### src/rtl/sched_pkg.sv
// Shared types and constants for the VOQ crossbar scheduler.
// Contents: port count/index width, port index type, FSM state enum, step count,
// and a 4-bit popcount helper used by the optional statistics counters.
package sched_pkg;

    localparam int PORT_NUM    = 4;
    localparam int PORT_W      = $clog2(PORT_NUM);
    localparam int SCHED_STEPS = 4;

    typedef logic [PORT_W-1:0] port_idx_t;

    typedef enum logic [1:0] {
        IDLE  = 2'd0,
        SCHED = 2'd1,
        DONE  = 2'd2
    } sched_state_t;

    function automatic logic [2:0] popcount4(input logic [3:0] v);
        popcount4 = 3'(v[0]) + 3'(v[1]) + 3'(v[2]) + 3'(v[3]);
    endfunction

endpackage

### src/rtl/pick_voq.sv
// Round-robin VOQ picker: first VOQ at or after start_voq_num (wrapping) that is
// neither empty nor already claimed by another ingress this timeslot.
// Ports: start_voq_num/voq_empty/voq_picked in; voq_to_pick/no_available_voq out. Purely combinational.
import sched_pkg::*;

module pick_voq (
    input  port_idx_t             start_voq_num,
    input  logic [PORT_NUM-1:0]   voq_empty,
    input  logic [PORT_NUM-1:0]   voq_picked,
    output port_idx_t             voq_to_pick,
    output logic                  no_available_voq
);

    always_comb begin
        port_idx_t idx;
        idx              = '0;
        no_available_voq = 1'b1;
        voq_to_pick      = start_voq_num;
        for (int i = 0; i < PORT_NUM; i++) begin
            idx = start_voq_num + port_idx_t'(i);
            if (no_available_voq && !voq_empty[idx] && !voq_picked[idx]) begin
                no_available_voq = 1'b0;
                voq_to_pick      = idx;
            end
        end
    end

endmodule

### src/rtl/voq_scheduler.sv
// Per-timeslot crossbar scheduler: matches up to 4 ingress ports to distinct egress ports,
// visiting one ingress per cycle through a single time-shared pick_voq. Start at T -> sched_done at T+5.
// Ports: clk, reset_n (sync, active-low), sched_start, voq_empty_all in; sched_busy, sched_done,
// match_valid, match_egress out. Starts while busy (including the DONE cycle) are dropped.
// Optional build macro SCHED_STATS_EN adds stat_match_cnt / stat_idle_cnt counters.
import sched_pkg::*;

module voq_scheduler (
    input  logic                         clk,
    input  logic                         reset_n,
    input  logic                         sched_start,
    input  logic [PORT_NUM*PORT_NUM-1:0] voq_empty_all,
    output logic                         sched_busy,
    output logic                         sched_done,
    output logic [PORT_NUM-1:0]          match_valid,
    output logic [PORT_NUM*PORT_W-1:0]   match_egress
`ifdef SCHED_STATS_EN
    ,
    output logic [31:0]                  stat_match_cnt,
    output logic [31:0]                  stat_idle_cnt
`endif
);

    sched_state_t                         state_q;
    port_idx_t                            step_q;
    port_idx_t                            rot_q;
    logic [PORT_NUM-1:0][PORT_W-1:0]      prio_q;
    logic [PORT_NUM-1:0][PORT_NUM-1:0]    empty_q;
    logic [PORT_NUM-1:0]                  picked_q;
    logic [PORT_NUM-1:0]                  work_valid_q, work_valid_d;
    logic [PORT_NUM-1:0][PORT_W-1:0]      work_egress_q, work_egress_d;
    logic [PORT_NUM-1:0]                  match_valid_q;
    logic [PORT_NUM-1:0][PORT_W-1:0]      match_egress_q;
    logic                                 busy_q, done_q;
`ifdef SCHED_STATS_EN
    logic [31:0]                          stat_match_q, stat_idle_q;
`endif

    port_idx_t ing;
    port_idx_t pick;
    logic      no_avail;
    logic      grant;

    assign ing   = rot_q + step_q;
    assign grant = (state_q == SCHED) && !no_avail;

    pick_voq u_pick (
        .start_voq_num    (prio_q[ing]),
        .voq_empty        (empty_q[ing]),
        .voq_picked       (picked_q),
        .voq_to_pick      (pick),
        .no_available_voq (no_avail)
    );

    // Working match including this cycle's grant; lets the last step land
    // directly in the output registers so results are visible on the done cycle.
    always_comb begin
        work_valid_d  = work_valid_q;
        work_egress_d = work_egress_q;
        if (grant) begin
            work_valid_d[ing]  = 1'b1;
            work_egress_d[ing] = pick;
        end
    end

    always_ff @(posedge clk) begin
        if (!reset_n) begin
            state_q        <= IDLE;
            step_q         <= '0;
            rot_q          <= '0;
            prio_q         <= '0;
            empty_q        <= '0;
            picked_q       <= '0;
            work_valid_q   <= '0;
            work_egress_q  <= '0;
            match_valid_q  <= '0;
            match_egress_q <= '0;
            busy_q         <= 1'b0;
            done_q         <= 1'b0;
`ifdef SCHED_STATS_EN
            stat_match_q   <= '0;
            stat_idle_q    <= '0;
`endif
        end else begin
            case (state_q)
                IDLE: begin
                    if (sched_start) begin
                        empty_q       <= voq_empty_all;
                        picked_q      <= '0;
                        work_valid_q  <= '0;
                        work_egress_q <= '0;
                        step_q        <= '0;
                        busy_q        <= 1'b1;
                        state_q       <= SCHED;
                    end
                end
                SCHED: begin
                    work_valid_q  <= work_valid_d;
                    work_egress_q <= work_egress_d;
                    if (grant) begin
                        picked_q[pick] <= 1'b1;
                        prio_q[ing]    <= pick + port_idx_t'(1);
                    end
                    step_q <= step_q + port_idx_t'(1);
                    if (step_q == port_idx_t'(SCHED_STEPS - 1)) begin
                        match_valid_q  <= work_valid_d;
                        match_egress_q <= work_egress_d;
                        done_q         <= 1'b1;
                        state_q        <= DONE;
`ifdef SCHED_STATS_EN
                        stat_match_q   <= stat_match_q + 32'(popcount4(work_valid_d));
                        stat_idle_q    <= stat_idle_q + 32'(work_valid_d == '0);
`endif
                    end
                end
                DONE: begin
                    done_q  <= 1'b0;
                    busy_q  <= 1'b0;
                    rot_q   <= rot_q + port_idx_t'(1);
                    state_q <= IDLE;
                end
                default: state_q <= IDLE;
            endcase
        end
    end

    assign sched_busy   = busy_q;
    assign sched_done   = done_q;
    assign match_valid  = match_valid_q;
    assign match_egress = match_egress_q;
`ifdef SCHED_STATS_EN
    assign stat_match_cnt = stat_match_q;
    assign stat_idle_cnt  = stat_idle_q;
`endif

endmodule

### config.mk
export PLATFORM = ihp-sg13g2
export DESIGN_NAME = voq_scheduler
export DESIGN_NICKNAME = d
export VERILOG_FILES = /design/src/rtl/sched_pkg.sv /design/src/rtl/pick_voq.sv /design/src/rtl/voq_scheduler.sv
export SDC_FILE = /design/constraint.sdc
export NUM_CORES = 1
export LEC_CHECK = 0
export BUFFER_PORTS_ARGS = -buffer_cell sg13g2_buf_2
export CAP_MARGIN = 10
export CORE_AREA = 18 18 126 129
export DETAILED_ROUTE_END_ITERATION = 12
export DIE_AREA = 0 0 144 147
export PLACE_DENSITY = 0.7
export SYNTH_ARGS = -nofsm -noshare
export SYNTH_HDL_FRONTEND = slang
export SYNTH_SLANG_ARGS = --single-unit
### constraint.sdc
create_clock -name clk -period 3.5 [get_ports clk]
set_input_delay 0.525 -clock clk [delete_from_list [all_inputs] [get_ports clk]]
set_output_delay 0.525 -clock clk [all_outputs]
set_load 0.02 [all_outputs]
### ihp-sg13g2_excerpts/config.mk
# From ihp-sg13g2/config.mk (excerpt)
# A value set with ?= is a default, which the design's own settings replace.
export DONT_USE_CELLS += \
sg13g2_lgcp_1 \
sg13g2_sighold \
sg13g2_slgcp_1 \
sg13g2_dfrbp_2
export MIN_ROUTING_LAYER    ?= Metal2
export MAX_ROUTING_LAYER    ?= Metal5
### ihp-sg13g2_excerpts/tech.lef
# From ihp-sg13g2/lef/sg13g2_tech.lef (excerpt)
LAYER Metal2
  TYPE ROUTING ;
  DIRECTION VERTICAL ;
  PITCH 0.48 ;
  WIDTH 0.20 ;
END Metal2
LAYER Metal3
  TYPE ROUTING ;
  DIRECTION HORIZONTAL ;
  PITCH 0.42 ;
  WIDTH 0.20 ;
END Metal3
LAYER Metal4
  TYPE ROUTING ;
  DIRECTION VERTICAL ;
  PITCH 0.48 ;
  WIDTH 0.20 ;
END Metal4
LAYER Metal5
  TYPE ROUTING ;
  DIRECTION HORIZONTAL ;
  PITCH 0.42 ;
  WIDTH 0.20 ;
END Metal5
# From ihp-sg13g2/lef/sg13g2_stdcell.lef (excerpt)
SITE CoreSite
  CLASS CORE ;
  SIZE 0.48 BY 3.78 ;
END CoreSite
### ihp-sg13g2_excerpts/setRC.tcl
# From ihp-sg13g2/setRC.tcl (excerpt)
# kohm/um and pF/um, for estimates until the routed wires are extracted.
set_layer_rc -layer Metal2 -resistance 2.53519E-03 -capacitance 1.69121E-04
set_layer_rc -layer Metal3 -resistance 1.54329E-03 -capacitance 1.82832E-04
set_layer_rc -layer Metal4 -resistance 6.31424E-04 -capacitance 1.66454E-04
set_layer_rc -layer Metal5 -resistance 6.84051E-04 -capacitance 8.57431E-05
set_wire_rc -signal -resistance 2.07259E-03 -capacitance 1.73072E-04
set_wire_rc -clock -resistance 2.48603E-03 -capacitance 1.44812E-04
### ihp-sg13g2_excerpts/cells.lib
/* Parts of the Liberty data used for synthesis and timing (excerpt, values as in the source).
   Cells: for some kinds of gate, the type with the most instances after synthesis (run 1). It also
   covers part of the worst setup path after layout (run 1). Delay tables are given for some arcs of
   that path, cut to the rows and columns near its slews and loads. Where several tables fit an
   arc's edges, the slowest sets its delay; tables that set no delay on this path are left out.
   Other cells, attributes and tables are omitted. */
/* ihp-sg13g2/lib/sg13g2_stdcell_typ_1p20V_25C.lib */
library (sg13g2_stdcell_typ_1p20V_25C) {
  delay_model : table_lookup;
  capacitive_load_unit (1,pf);
  leakage_power_unit : "1pW";
  time_unit : "1ns";
  voltage_unit : "1V";
  nom_temperature : 25;
  nom_voltage : 1.2;
  operating_conditions (sg13g2_stdcell_typ_1p20V_25C) {
    process : 1;
    temperature : 25;
    voltage : 1.2;
  }
  lu_table_template (TIMING_DELAY_7x7ds1) {
    variable_1 : input_net_transition;
    variable_2 : total_output_net_capacitance;
  }
  cell (sg13g2_a21oi_1) {
    area : 9.072;
    cell_leakage_power : 114.477;
    pin (Y) {
      direction : "output";
      function : "!((A1*A2)+B1)";
      max_capacitance : 0.3;
    }
    pin (A1) {
      direction : "input";
      capacitance : 0.00301392;
    }
    pin (A2) {
      direction : "input";
      capacitance : 0.00304949;
    }
    pin (B1) {
      direction : "input";
      capacitance : 0.00287829;
    }
  }
  cell (sg13g2_a22oi_1) {
    area : 10.8486;
    pin (Y) {
      direction : "output";
      function : "!((A1*A2)+(B1*B2))";
      max_capacitance : 0.3;
      timing () {
        related_pin : "A2";
        timing_sense : negative_unate;
        timing_type : combinational;
        when : "(A1 * B1)";
        cell_fall (TIMING_DELAY_7x7ds1) {
          index_1 ("0.0966, 0.174");
          index_2 ("0.001, 0.0234");
          values ( \
            "0.0785711, 0.180684", \
            "0.0991092, 0.213344" \
          );
        }
      }
    }
    pin (A1) {
      direction : "input";
      capacitance : 0.00310361;
    }
    pin (A2) {
      direction : "input";
      capacitance : 0.00309569;
    }
    pin (B1) {
      direction : "input";
      capacitance : 0.00303787;
    }
    pin (B2) {
      direction : "input";
      capacitance : 0.00301539;
    }
  }
  cell (sg13g2_and2_1) {
    area : 9.072;
    pin (X) {
      direction : "output";
      function : "(A*B)";
      max_capacitance : 0.3;
      timing () {
        related_pin : "B";
        timing_sense : positive_unate;
        timing_type : combinational;
        cell_rise (TIMING_DELAY_7x7ds1) {
          index_1 ("0.0186, 0.0966, 0.174");
          index_2 ("0.001, 0.0234, 0.039");
          values ( \
            "0.0708644, 0.139707, 0.183297", \
            "0.101782, 0.171414, 0.21506", \
            "0.12286, 0.19369, 0.237393" \
          );
        }
      }
    }
    pin (A) {
      direction : "input";
      capacitance : 0.00254256;
    }
    pin (B) {
      direction : "input";
      capacitance : 0.00253612;
    }
  }
  cell (sg13g2_buf_1) {
    area : 7.2576;
    pin (X) {
      direction : "output";
      function : "A";
      max_capacitance : 0.3;
      timing () {
        related_pin : "A";
        timing_sense : positive_unate;
        timing_type : combinational;
        cell_rise (TIMING_DELAY_7x7ds1) {
          index_1 ("0.0966, 0.174");
          index_2 ("0.039, 0.0648, 0.108");
          values ( \
            "0.192875, 0.26469, 0.385024", \
            "0.214343, 0.286279, 0.406452" \
          );
        }
      }
    }
    pin (A) {
      direction : "input";
      capacitance : 0.00226339;
    }
  }
  cell (sg13g2_dfrbpq_1) {
    area : 48.9888;
    cell_leakage_power : 510.516;
    pin (Q) {
      direction : "output";
      function : "IQ";
      max_capacitance : 0.3;
    }
    pin (CLK) {
      direction : "input";
      capacitance : 0.00276968;
    }
    pin (D) {
      direction : "input";
      capacitance : 0.00141962;
    }
    pin (RESET_B) {
      direction : "input";
      capacitance : 0.00508666;
    }
    ff (IQ,IQN) {
      clear : "RESET_B'";
      clocked_on : "CLK";
      next_state : "D";
    }
  }
  cell (sg13g2_inv_1) {
    area : 5.4432;
    pin (Y) {
      direction : "output";
      function : "!(A)";
      max_capacitance : 0.3;
      timing () {
        related_pin : "A";
        timing_sense : negative_unate;
        timing_type : combinational;
        cell_fall (TIMING_DELAY_7x7ds1) {
          index_1 ("0.3294, 0.6408");
          index_2 ("0.001, 0.0234, 0.039");
          values ( \
            "0.0639681, 0.20284, 0.259958", \
            "0.0825663, 0.278092, 0.355484" \
          );
        }
      }
    }
    pin (A) {
      direction : "input";
      capacitance : 0.00286745;
    }
  }
  cell (sg13g2_nand2_1) {
    area : 7.2576;
    cell_leakage_power : 81.2456;
    pin (Y) {
      direction : "output";
      function : "!(A*B)";
      max_capacitance : 0.3;
    }
    pin (A) {
      direction : "input";
      capacitance : 0.00288593;
    }
    pin (B) {
      direction : "input";
      capacitance : 0.00297812;
    }
  }
  cell (sg13g2_o21ai_1) {
    area : 9.072;
    cell_leakage_power : 126.64;
    pin (Y) {
      direction : "output";
      function : "!((A1+A2)*B1)";
      max_capacitance : 0.3;
      timing () {
        related_pin : "A1";
        timing_sense : negative_unate;
        timing_type : combinational;
        cell_rise (TIMING_DELAY_7x7ds1) {
          index_1 ("0.0966, 0.174, 0.3294");
          index_2 ("0.001, 0.0234");
          values ( \
            "0.0953483, 0.256032", \
            "0.113884, 0.283765", \
            "0.14018, 0.334521" \
          );
        }
      }
    }
    pin (A1) {
      direction : "input";
      capacitance : 0.00337155;
    }
    pin (A2) {
      direction : "input";
      capacitance : 0.0033406;
    }
    pin (B1) {
      direction : "input";
      capacitance : 0.00320963;
    }
  }
}
Cells and area after synthesis (run 1), for the excerpt's cell types
- instances and area (cell type ; number ; total area (µm²)):
    a21oi_1 ; 64 ; 580.6
    dfrbpq_1 ; 60 ; 2939.3
    o21ai_1 ; 43 ; 390.1
    nand2_1 ; 40 ; 290.3
    buf_1 ; 18 ; 130.6
    inv_1 ; 15 ; 81.6
    and2_1 ; 10 ; 90.7
    a22oi_1 ; 9 ; 97.6
    other types (20) ; 99 ; 1117.7
    all cells ; 358 ; 5718.6

Worst setup path after layout (run 1), arc by arc
Extracted parasitics: loads include the wires, and delays are computed at the effective capacitance, not at the whole load.
- path type: register to register
- launch clock arrival: 0.3268 ns
- arc by arc (cell type ; arc ; transitions ; wire delay to the input (ns) ; input transition (ns) ; fanout ; output load (pF) ; arc delay (ns)):
    dfrbpq_1 ; CLK->Q ; rise->rise ; 0.0000 ; 0.0308 ; 6 ; 0.0272 ; 0.2379
    xnor2_1 ; B->Y ; rise->rise ; 0.0001 ; 0.1160 ; 3 ; 0.0109 ; 0.1442
    buf_1 ; A->X ; rise->rise ; 0.0001 ; 0.1262 ; 8 ; 0.0547 ; 0.2442
    mux2_1 ; S->X ; rise->fall ; 0.0009 ; 0.2272 ; 1 ; 0.0059 ; 0.2181
    a22oi_1 ; A2->Y ; fall->rise ; 0.0001 ; 0.0423 ; 4 ; 0.0164 ; 0.1608
    a22oi_1 ; A2->Y ; rise->fall ; 0.0002 ; 0.1730 ; 5 ; 0.0221 ; 0.2061
    a221oi_1 ; A1->Y ; fall->rise ; 0.0003 ; 0.1702 ; 7 ; 0.0353 ; 0.4644
    inv_1 ; A->Y ; rise->fall ; 0.0005 ; 0.4892 ; 4 ; 0.0227 ; 0.2360
    o21ai_1 ; A1->Y ; fall->rise ; 0.0001 ; 0.1840 ; 1 ; 0.0033 ; 0.1329
    and2_1 ; B->X ; rise->rise ; 0.0000 ; 0.0930 ; 1 ; 0.0016 ; 0.1022
- data arrival time: 2.4758 ns
- required time: 3.7158 ns
- setup slack: 1.2399 ns

==> results.toml, run 1 <==
[setup_path]
cp-end-kind = "flip-flop"
worstSetupPathType = "flip-flop to flip-flop"
critical_path_arrival_ns = 2.48
cp-start-kind = "flip-flop"
crit_required_ns = 3.72
crit_buf_inv = 2
crit_top_cell = "a22oi_1"
cp_top_family = "compound AO/OA/AOI/OAI gates"
crit_slowest_cell = "a221oi_1"
crit_fanout = 8
cp_cell_sequence = "xnor2_1 -> buf_1 -> mux2_1 -> a22oi_1 -> a22oi_1 -> a221oi_1 -> inv_1 -> o21ai_1 -> and2_1"
crit_path_max_incr_delay_ns = 0.46

[detailed_routing]
wire_per_inst_um = 22.7
drc = 0
first_pass_iters = 4
vias_per_cell = 5.91
wl_metal3_mm = 4.81
wl_metal4_um = 248
totalWireLength_mm = 10.6
via_count = 2770
drtIter0Drc = 145
wl_metal2_mm = 5.59
drtAntennaViolNets = 0

[run_status]
status = "complete, but fails checks"
violations = "fanout limit"

[cts]
clk_pin_slew_ns = 0.03
cts_buffer_depth = 2
postCtsSetupBuffers = 0
worstSkewPairLatency_ns = 0.33
cts_resized = 0
cts.sinks = 60
cts_buffers = 17
htreeDepth = 4
cts_root_buf = "buf_4"
cts_tree = "built"
hold_buffers = 0

[flow_run]
drv_cap = 0

[final_layout]
mostFrequentLayoutCells = "64 x a21oi_1, 60 x dfrbpq_1, 60 x tiehi"
num-nets-final = 486
drive_gt1_frac = 0.109
diodes = 0
areaGrowthSynthToFinish_pct = 19.2
mostFrequentLayoutCell = "a21oi_1"

[yosys]
yosysSeqAreaShare = 0.514
ys_ff_latch = 60
syn-cell-area_mm2 = 0.00572
synth_cells = 358
synth_cell_types = 28
synth.largest_area_cell = "dfrbpq_1"
yosys_warnings = 1
ys.flop_type = "dfrbpq_1"
synth_top_area_frac = 0.514
synth_area_leaders = "dfrbpq_1 51%, a21oi_1 10%, o21ai_1 6.8%"
avgSynthCellArea_um2 = 16.0

[floorplan]
die_h_um = 147
core_area_mm2 = 0.0118
ios = 33
tapcell.inserted = 0
rows = 29
die_w_um = 144
initial_core_util = 0.485
die-area_mm2 = 0.0212

[grt]
grt_max_degree = 17
grt_pass1_wl_mm = 17.4
grt_overflow_total = 0
grt_pass1_vias = 2858
antenna_found_initial = 0
grt_util_all_layers = 0.0721

[sta]
min_period_over_period = 0.646
fin_ws_ns = 1.24
setup_viol_count_final = 0
drv_fanout = 1
finalCriticalPeriod_ns = 2.26
tightest_slew_ns = 0.489
relSlewSlack = 0.805
drv_slew = 0
fmaxAchievable_mhz = 442
fin_setup_tns_ns = 0
clock_skew_ns = 0.00457
finalHoldViolations = 0
rsz0062_at_grt = "no"

[power_and_ir_drop]
p_per_area_mw_per_mm2 = 244
peakVddDrop_v = 0.00322
power.leakage_nw = 336

[placement]
place_congestion = 0.470
pre_cts_slack_ns = 1.24
io_buffers = 32
dp_hpwl_mm = 8.21

[worst_hold_path]
hold_path_class = "flip-flop to flip-flop"
-- worst reg2reg max path: stages (launching register included) --
cell,delay [ns]
dfrbpq_1,0.24
xnor2_1,0.14
buf_1,0.24
mux2_1,0.22
a22oi_1,0.16
a22oi_1,0.21
a221oi_1,0.46
inv_1,0.24
o21ai_1,0.13
and2_1,0.10
-- synthesized netlist by cell type, drive strengths merged (4+ instances only) --
| master | count |
|---|---|
| nand3 | 17 |
| mux2 | 16 |
| nor2b | 4 |
| a21o | 6 |
| a21oi | 64 |
| nand2 | 40 |
| a221oi | 4 |
| dfrbpq | 60 |
| nand2b | 6 |
| o21ai | 43 |
| a22oi | 9 |
| and2 | 12 |
| nor3 | 7 |
| buf | 22 |
| inv | 15 |
| nor2 | 20 |
-- worst paths after layout --
check / startpoint / end / slack (ns) / cells after the start
max: step_q[1]$_SDFFE_PN0P_ / prio_q[1]$_SDFFE_PN0P_ / 1.24 / 9
min reg2reg: sched_busy$_SDFFE_PN0P_ / sched_busy$_SDFFE_PN0P_ / 0.29 / 2
min: sched_busy$_SDFFE_PN0P_ / sched_busy$_SDFFE_PN0P_ / 0.29 / 2
max reg2reg: step_q[1]$_SDFFE_PN0P_ / prio_q[1]$_SDFFE_PN0P_ / 1.24 / 9
-- cells by family after synthesis --
family          count (synthesis)  share of synthesized area
compound gates                126                      0.210
simple gates                  113                      0.164
flops                          60                      0.514
buf+inv                        37                     0.0470
mux                            16                     0.0508
xor+xnor                        5                     0.0127
other cells                     1                    0.00127
-- per-layer routing --
metal	GRT usage	share of wire	vias up
Metal5	0	0	-
Metal4	0	0.023	0
Metal3	0.117	0.45	50
Metal2	0.180	0.53	1259
Metal1	-	-	1461
-- where the power goes --
group	internal [mW]	switching [mW]
Sequential	0.960	0.0115
Combinational	0.0486	0.0917
Clock	0.347	0.202
-- layout make-up --
| type | count | area, um^2 |
|---|---|---|
| fill | 682 | 4970 |
| timing repair buffer | 53 | 443 |
| multi-input combinational | 260 | 2500 |
| sequential | 60 | 2940 |
| inverter | 15 | 81.6 |
| clock buffer | 17 | 392 |
| clock inverter | 4 | 21.8 |
| tie | 60 | 435 |
-- registers in the layout, indices dropped and copies added, names as in the netlist --
signal         count
picked_q           4
sched_busy         1
sched_done         1
state_q            2
match_valid        4
match_egress       8
work_egress_q      8
prio_q             8
work_valid_q       4
step_q             2
rot_q              2
empty_q           16
-- metrics by stage --
stage | area [um^2] | utilization | hold slack [ns] | std cells | power, mW
global placement | 6400 | 0.543 | 0.277 | 448 | 1.11
CTS | 6820 | 0.578 | 0.288 | 469 | 1.67
floorplan | 6150 | - | 0.262 | 417 | 1.08
detailed placement | 6400 | 0.543 | 0.280 | 448 | 1.12
finish | 6820 | 0.578 | 0.290 | 469 | 1.66
global route | 6820 | 0.578 | 0.305 | 469 | 1.72
No activity file was read; power rests on OpenSTA's default activity.
==> inputs of run 2 (changes only) <==
==> constraint.sdc (replaced) <==
create_clock -name clk -period 2.3 [get_ports clk]
set_input_delay 0.345 -clock clk [delete_from_list [all_inputs] [get_ports clk]]
set_output_delay 0.345 -clock clk [all_outputs]
set_load 0.02 [all_outputs]
==> results.toml, run 2 (synthesis results as in run 1) <==
[sta]
finalHoldViolations = 0
min_period_over_period = 0.908
tightest_slew_ns = 0.362
relSlewSlack = 0.855
drv_fanout = 1
fmaxAchievable_mhz = 479
drv_slew = 0
setup_viol_count_final = 0
clock_skew_ns = 0.00617
finalCriticalPeriod_ns = 2.09

[placement]
placed_cell_area_mm2 = 0.00647
dp_hpwl_mm = 8.26
io_buffers = 32
place_congestion = 0.472
dp_cells = 457

[cts]
cts_buffers = 17
cts.sinks = 60
cts_resized = 0
cts_tree = "built"
hold_buffers = 0
postCtsSetupBuffers = 0
cts_root_buf = "buf_4"
htreeDepth = 4
worstSkewPairLatency_ns = 0.33
clk_pin_slew_ns = 0.03
cts_buffer_depth = 2

[floorplan]
core_area_mm2 = 0.0118
rows = 29
die_h_um = 147
tapcell.inserted = 0
ios = 33
initial_core_util = 0.485
die-area_mm2 = 0.0212
die_w_um = 144

[final_layout]
stdcell_area_mm2 = 0.00690
num-nets-final = 497
regArea_mm2 = 0.00294
multi_input_area_mm2 = 0.00250
final_cells = 480
fillers = 677
mostFrequentLayoutCells = "64 x a21oi_1, 60 x dfrbpq_1, 60 x tiehi"
drive_gt1_frac = 0.108
areaGrowthSynthToFinish_pct = 20.6
diodes = 0
post-route-util = 0.585
regMostFlops = "empty_q"
largest_reg_flops = 16
mostFrequentLayoutCell = "a21oi_1"

[setup_path]
cp_cell_sequence = "xnor2_1 -> buf_1 -> mux2_1 -> a22oi_1 -> a22oi_1 -> a221oi_1 -> and2_2 -> nand3_1 -> and2_1"
crit_required_ns = 2.51
timing.rr.start = "step_q[1]$_SDFFE_PN0P_"
crit_path_max_incr_delay_ns = 0.34
cp-start-kind = "flip-flop"
rrSetupSlack_ns = 0.21
rr_worst_depth = 9
rr_endpoint = "prio_q[2]$_SDFFE_PN0P_"
crit_slowest_cell = "a221oi_1"
critical_path_arrival_ns = 2.30
worstSetupPathType = "flip-flop to flip-flop"
cp-end-kind = "flip-flop"
crit_fanout = 8
crit_top_cell = "a22oi_1"

[detailed_routing]
via_count = 2817
drc = 0
totalWireLength_mm = 10.7
first_pass_iters = 4
drtIter0Drc = 173
wire_per_inst_um = 22.4
vias_per_cell = 5.87
drtAntennaViolNets = 0

[grt]
grt_util_all_layers = 0.0725
grt_overflow_total = 0
grt_pass1_wl_mm = 17.3
grt_max_degree = 17
antenna_found_initial = 0
grt_pass1_vias = 2858

[run_status]
status = "complete, but fails checks"
violations = "fanout limit"

[flow_run]
drv_cap = 0

[power_and_ir_drop]
p_per_area_mw_per_mm2 = 366
power.leakage_nw = 330
peakVddDrop_v = 0.00374
power_mw = 2.53

[worst_hold_path]
worstHoldPathCells = 3
min_from = "voq_empty_all[2]"
hold_path_class = "primary input to flip-flop"
worstHoldEndpoint = "empty_q[2]$_SDFFE_PN0P_"
## run 2: changes by cell type in the layout (fill, tap and decap cells not counted)
cell / delta
buf_1: +10
buf_2: +1
## run 2: final cells by class
type                       count  area share
inverter                      15      0.0118
sequential                    60       0.426
tie                           60      0.0631
clock inverter                 4     0.00316
clock buffer                  17      0.0568
timing repair buffer          64      0.0760
multi-input combinational    260       0.363
## run 2: layer usage
metal	routed length, um	GRT usage
Metal5	0	0
Metal2	5500	0.185
Metal3	4760	0.114
Metal4	487	0
## run 2: metrics by stage
step	worst slack, ns	hold slack [ns]	TNS [ns]
global placement	0.161	0.281	0
floorplan	0.559	0.262	0
CTS	0.163	0.174	0
global route	-0.0133	0.168	-0.0133
finish	0.212	0.187	0
detailed placement	0.186	0.282	0
## run 2: worst max path at each step
| stage | to | start | cells past startpoint | slack [ns] |
|---|---|---|---|---|
| finish | prio_q[2]$_SDFFE_PN0P_ | step_q[1]$_SDFFE_PN0P_ | 9 | 0.21 |
| global route | work_egress_q[6]$_SDFFE_PN0P_ | step_q[1]$_SDFFE_PN0P_ | 9 | -0.01 |
| CTS | prio_q[1]$_SDFFE_PN0P_ | step_q[1]$_SDFFE_PN0P_ | 9 | 0.16 |
| detailed placement | prio_q[1]$_SDFFE_PN0P_ | step_q[1]$_SDFFE_PN0P_ | 9 | 0.19 |
| global placement | prio_q[1]$_SDFFE_PN0P_ | step_q[1]$_SDFFE_PN0P_ | 9 | 0.16 |
| floorplan | prio_q[2]$_SDFFE_PN0P_ | step_q[1]$_SDFFE_PN0P_ | 10 | 0.56 |
## run 2: power breakdown
group	internal [mW]	switching [mW]	total, mW
Clock	0.528	0.302	0.830
Combinational	0.0793	0.140	0.219
Sequential	1.46	0.0174	1.48
Total	2.07	0.459	2.53
## run 2: worst max-delay path, delay by kind of cell (launching register included)
family / cells / cell delay, ns
AND/OR/NAND/NOR: 3 / 0.45
flip-flops: 1 / 0.24
AO/OA/AOI/OAI: 3 / 0.70
XOR/XNOR: 1 / 0.14
buffers and inverters: 1 / 0.22
multiplexers: 1 / 0.21
==> inputs of run 3 (changes only) <==
--- a/config.mk
+++ b/config.mk
@@ -8,6 +8,7 @@
 export BUFFER_PORTS_ARGS = -buffer_cell sg13g2_buf_2
 export CAP_MARGIN = 10
 export CORE_AREA = 18 18 126 129
+export CTS_BUF_LIST = sg13g2_buf_8
 export DETAILED_ROUTE_END_ITERATION = 12
 export DIE_AREA = 0 0 144 147
 export PLACE_DENSITY = 0.7
==> results.toml, run 3 (synthesis results as in run 1) <==
[run_status]
status = "complete, but fails checks"
violations = "fanout limit"

[cts]
cts_tree = "built"
clk_pin_slew_ns = 0.03
cts_buffers = 17
cts.sinks = 60
cts_root_buf = "buf_8"
cts_buffer_depth = 2
htreeDepth = 4
worstSkewPairLatency_ns = 0.23

[sta]
fin_setup_tns_ns = 0
relSlewSlack = 0.854
clock_skew_ns = 0.00827
drv_slew = 0
setup_viol_count_final = 0
finalCriticalPeriod_ns = 2.09
drv_fanout = 1
fmaxAchievable_mhz = 477
tightest_slew_ns = 0.367
finalHoldViolations = 0
min_period_over_period = 0.911

[placement]
dp_hpwl_mm = 8.26
place_congestion = 0.472
placed_cell_area_mm2 = 0.00647
io_buffers = 32

[setup_path]
cp-end-kind = "flip-flop"
crit_buf_inv = 1
crit_fanout = 8
cp-start-kind = "flip-flop"
crit_slowest_cell = "a221oi_1"
cp_top_family = "compound AO/OA/AOI/OAI gates"
crit_path_max_incr_delay_ns = 0.35
critical_path_arrival_ns = 2.20
cp_cell_sequence = "xnor2_1 -> buf_1 -> mux2_1 -> a22oi_1 -> a22oi_1 -> a221oi_1 -> and2_2 -> nand3_1 -> and2_1"
crit_top_cell = "a22oi_1"
crit_required_ns = 2.41
worstSetupPathType = "flip-flop to flip-flop"

[detailed_routing]
wire_per_inst_um = 22.4
first_pass_iters = 4
drc = 0
wl_metal4_um = 544
via_count = 2844
wl_metal2_mm = 5.44
drtAntennaViolNets = 0
wl_metal3_mm = 4.75
drtIter0Drc = 184
totalWireLength_mm = 10.7
vias_per_cell = 5.93

[grt]
grt_pass1_vias = 2859
grt_util_all_layers = 0.0726
grt_overflow_total = 0
antenna_found_initial = 0
grt_max_degree = 17
grt_pass1_wl_mm = 17.3

[floorplan]
die_w_um = 144
tapcell.inserted = 0
die-area_mm2 = 0.0212
core_area_mm2 = 0.0118
initial_core_util = 0.485
rows = 29
die_h_um = 147
ios = 33

[final_layout]
post-route-util = 0.586
drive_gt1_frac = 0.108
num-nets-final = 497
stdcell_area_mm2 = 0.00691
mostFrequentLayoutCells = "64 x a21oi_1, 60 x dfrbpq_1, 60 x tiehi"
diodes = 0
regMostFlops = "empty_q"
largest_reg_flops = 16
mostFrequentLayoutCell = "a21oi_1"
areaGrowthSynthToFinish_pct = 20.8

[power_and_ir_drop]
peakVddDrop_v = 0.00374
power.leakage_nw = 330
p_per_area_mw_per_mm2 = 368
power_mw = 2.54

[worst_hold_path]
hold_path_class = "flip-flop to flip-flop"

[flow_run]
drv_cap = 0
-- run 3: path summary, 6_finish.rpt --
| path | from | endpoint | slack (ns) | depth (start not counted) |
|---|---|---|---|---|
| worst min-delay path | picked_q[3]$_SDFFE_PN0P_ | picked_q[3]$_SDFFE_PN0P_ | 0.29 | 2 |
| worst max-delay path | step_q[1]$_SDFFE_PN0P_ | prio_q[2]$_SDFFE_PN0P_ | 0.21 | 9 |
| worst min register to register | picked_q[3]$_SDFFE_PN0P_ | picked_q[3]$_SDFFE_PN0P_ | 0.29 | 2 |
| worst max register to register | step_q[1]$_SDFFE_PN0P_ | prio_q[2]$_SDFFE_PN0P_ | 0.21 | 9 |
-- run 3: area by class of cell --
cell class              instances  area (um^2)
clock buffers                  17          401
tie cells                      60          435
repair buffers                 64          524
flip-flops and latches         60         2940
multi-input cells             260         2500
inverters                      15         81.6
clock inverters                 4         21.8
fillers                       676         4880
-- run 3: worst reg2reg max path, stage by stage (launching register included) --
cell and delay (ns):
dfrbpq_1 0.23, xnor2_1 0.14, buf_1 0.22, mux2_1 0.21, a22oi_1 0.15, a22oi_1 0.20, a221oi_1 0.35, and2_2 0.23
nand3_1 0.14, and2_1 0.10
-- run 3: per-stage QoR --
step | setup slack (ns) | std cells | hold slack (ns)
after floorplan | 0.559 | 417 | 0.262
after global placement | 0.161 | 457 | 0.281
after detailed placement | 0.186 | 457 | 0.282
after CTS | 0.176 | 478 | 0.286
after global routing | -0.00858 | 480 | 0.286
final | 0.205 | 480 | 0.292
-- run 3: routing by layer --
layer,track usage,part of all wire
Metal2,0.186,0.51
Metal3,0.114,0.44
Metal4,0,0.051
Metal5,0,0
-- run 3: repair_timing --
| action | 4_1_cts | 5_1_grt |
|---|---|---|
| setup endpoints to repair | 0 | 1 |
| setup buffers | 0 | 2 |
| resized for setup | 0 | 0 |
| hold buffers | 0 | 0 |
-- run 3: where the power goes --
part / switching (mW) / total [mW] / internal (mW)
registers: 0.0175 / 1.48 / 1.46
clock network: 0.303 / 0.844 / 0.541
logic: 0.139 / 0.218 / 0.0793
total: 0.459 / 2.54 / 2.08
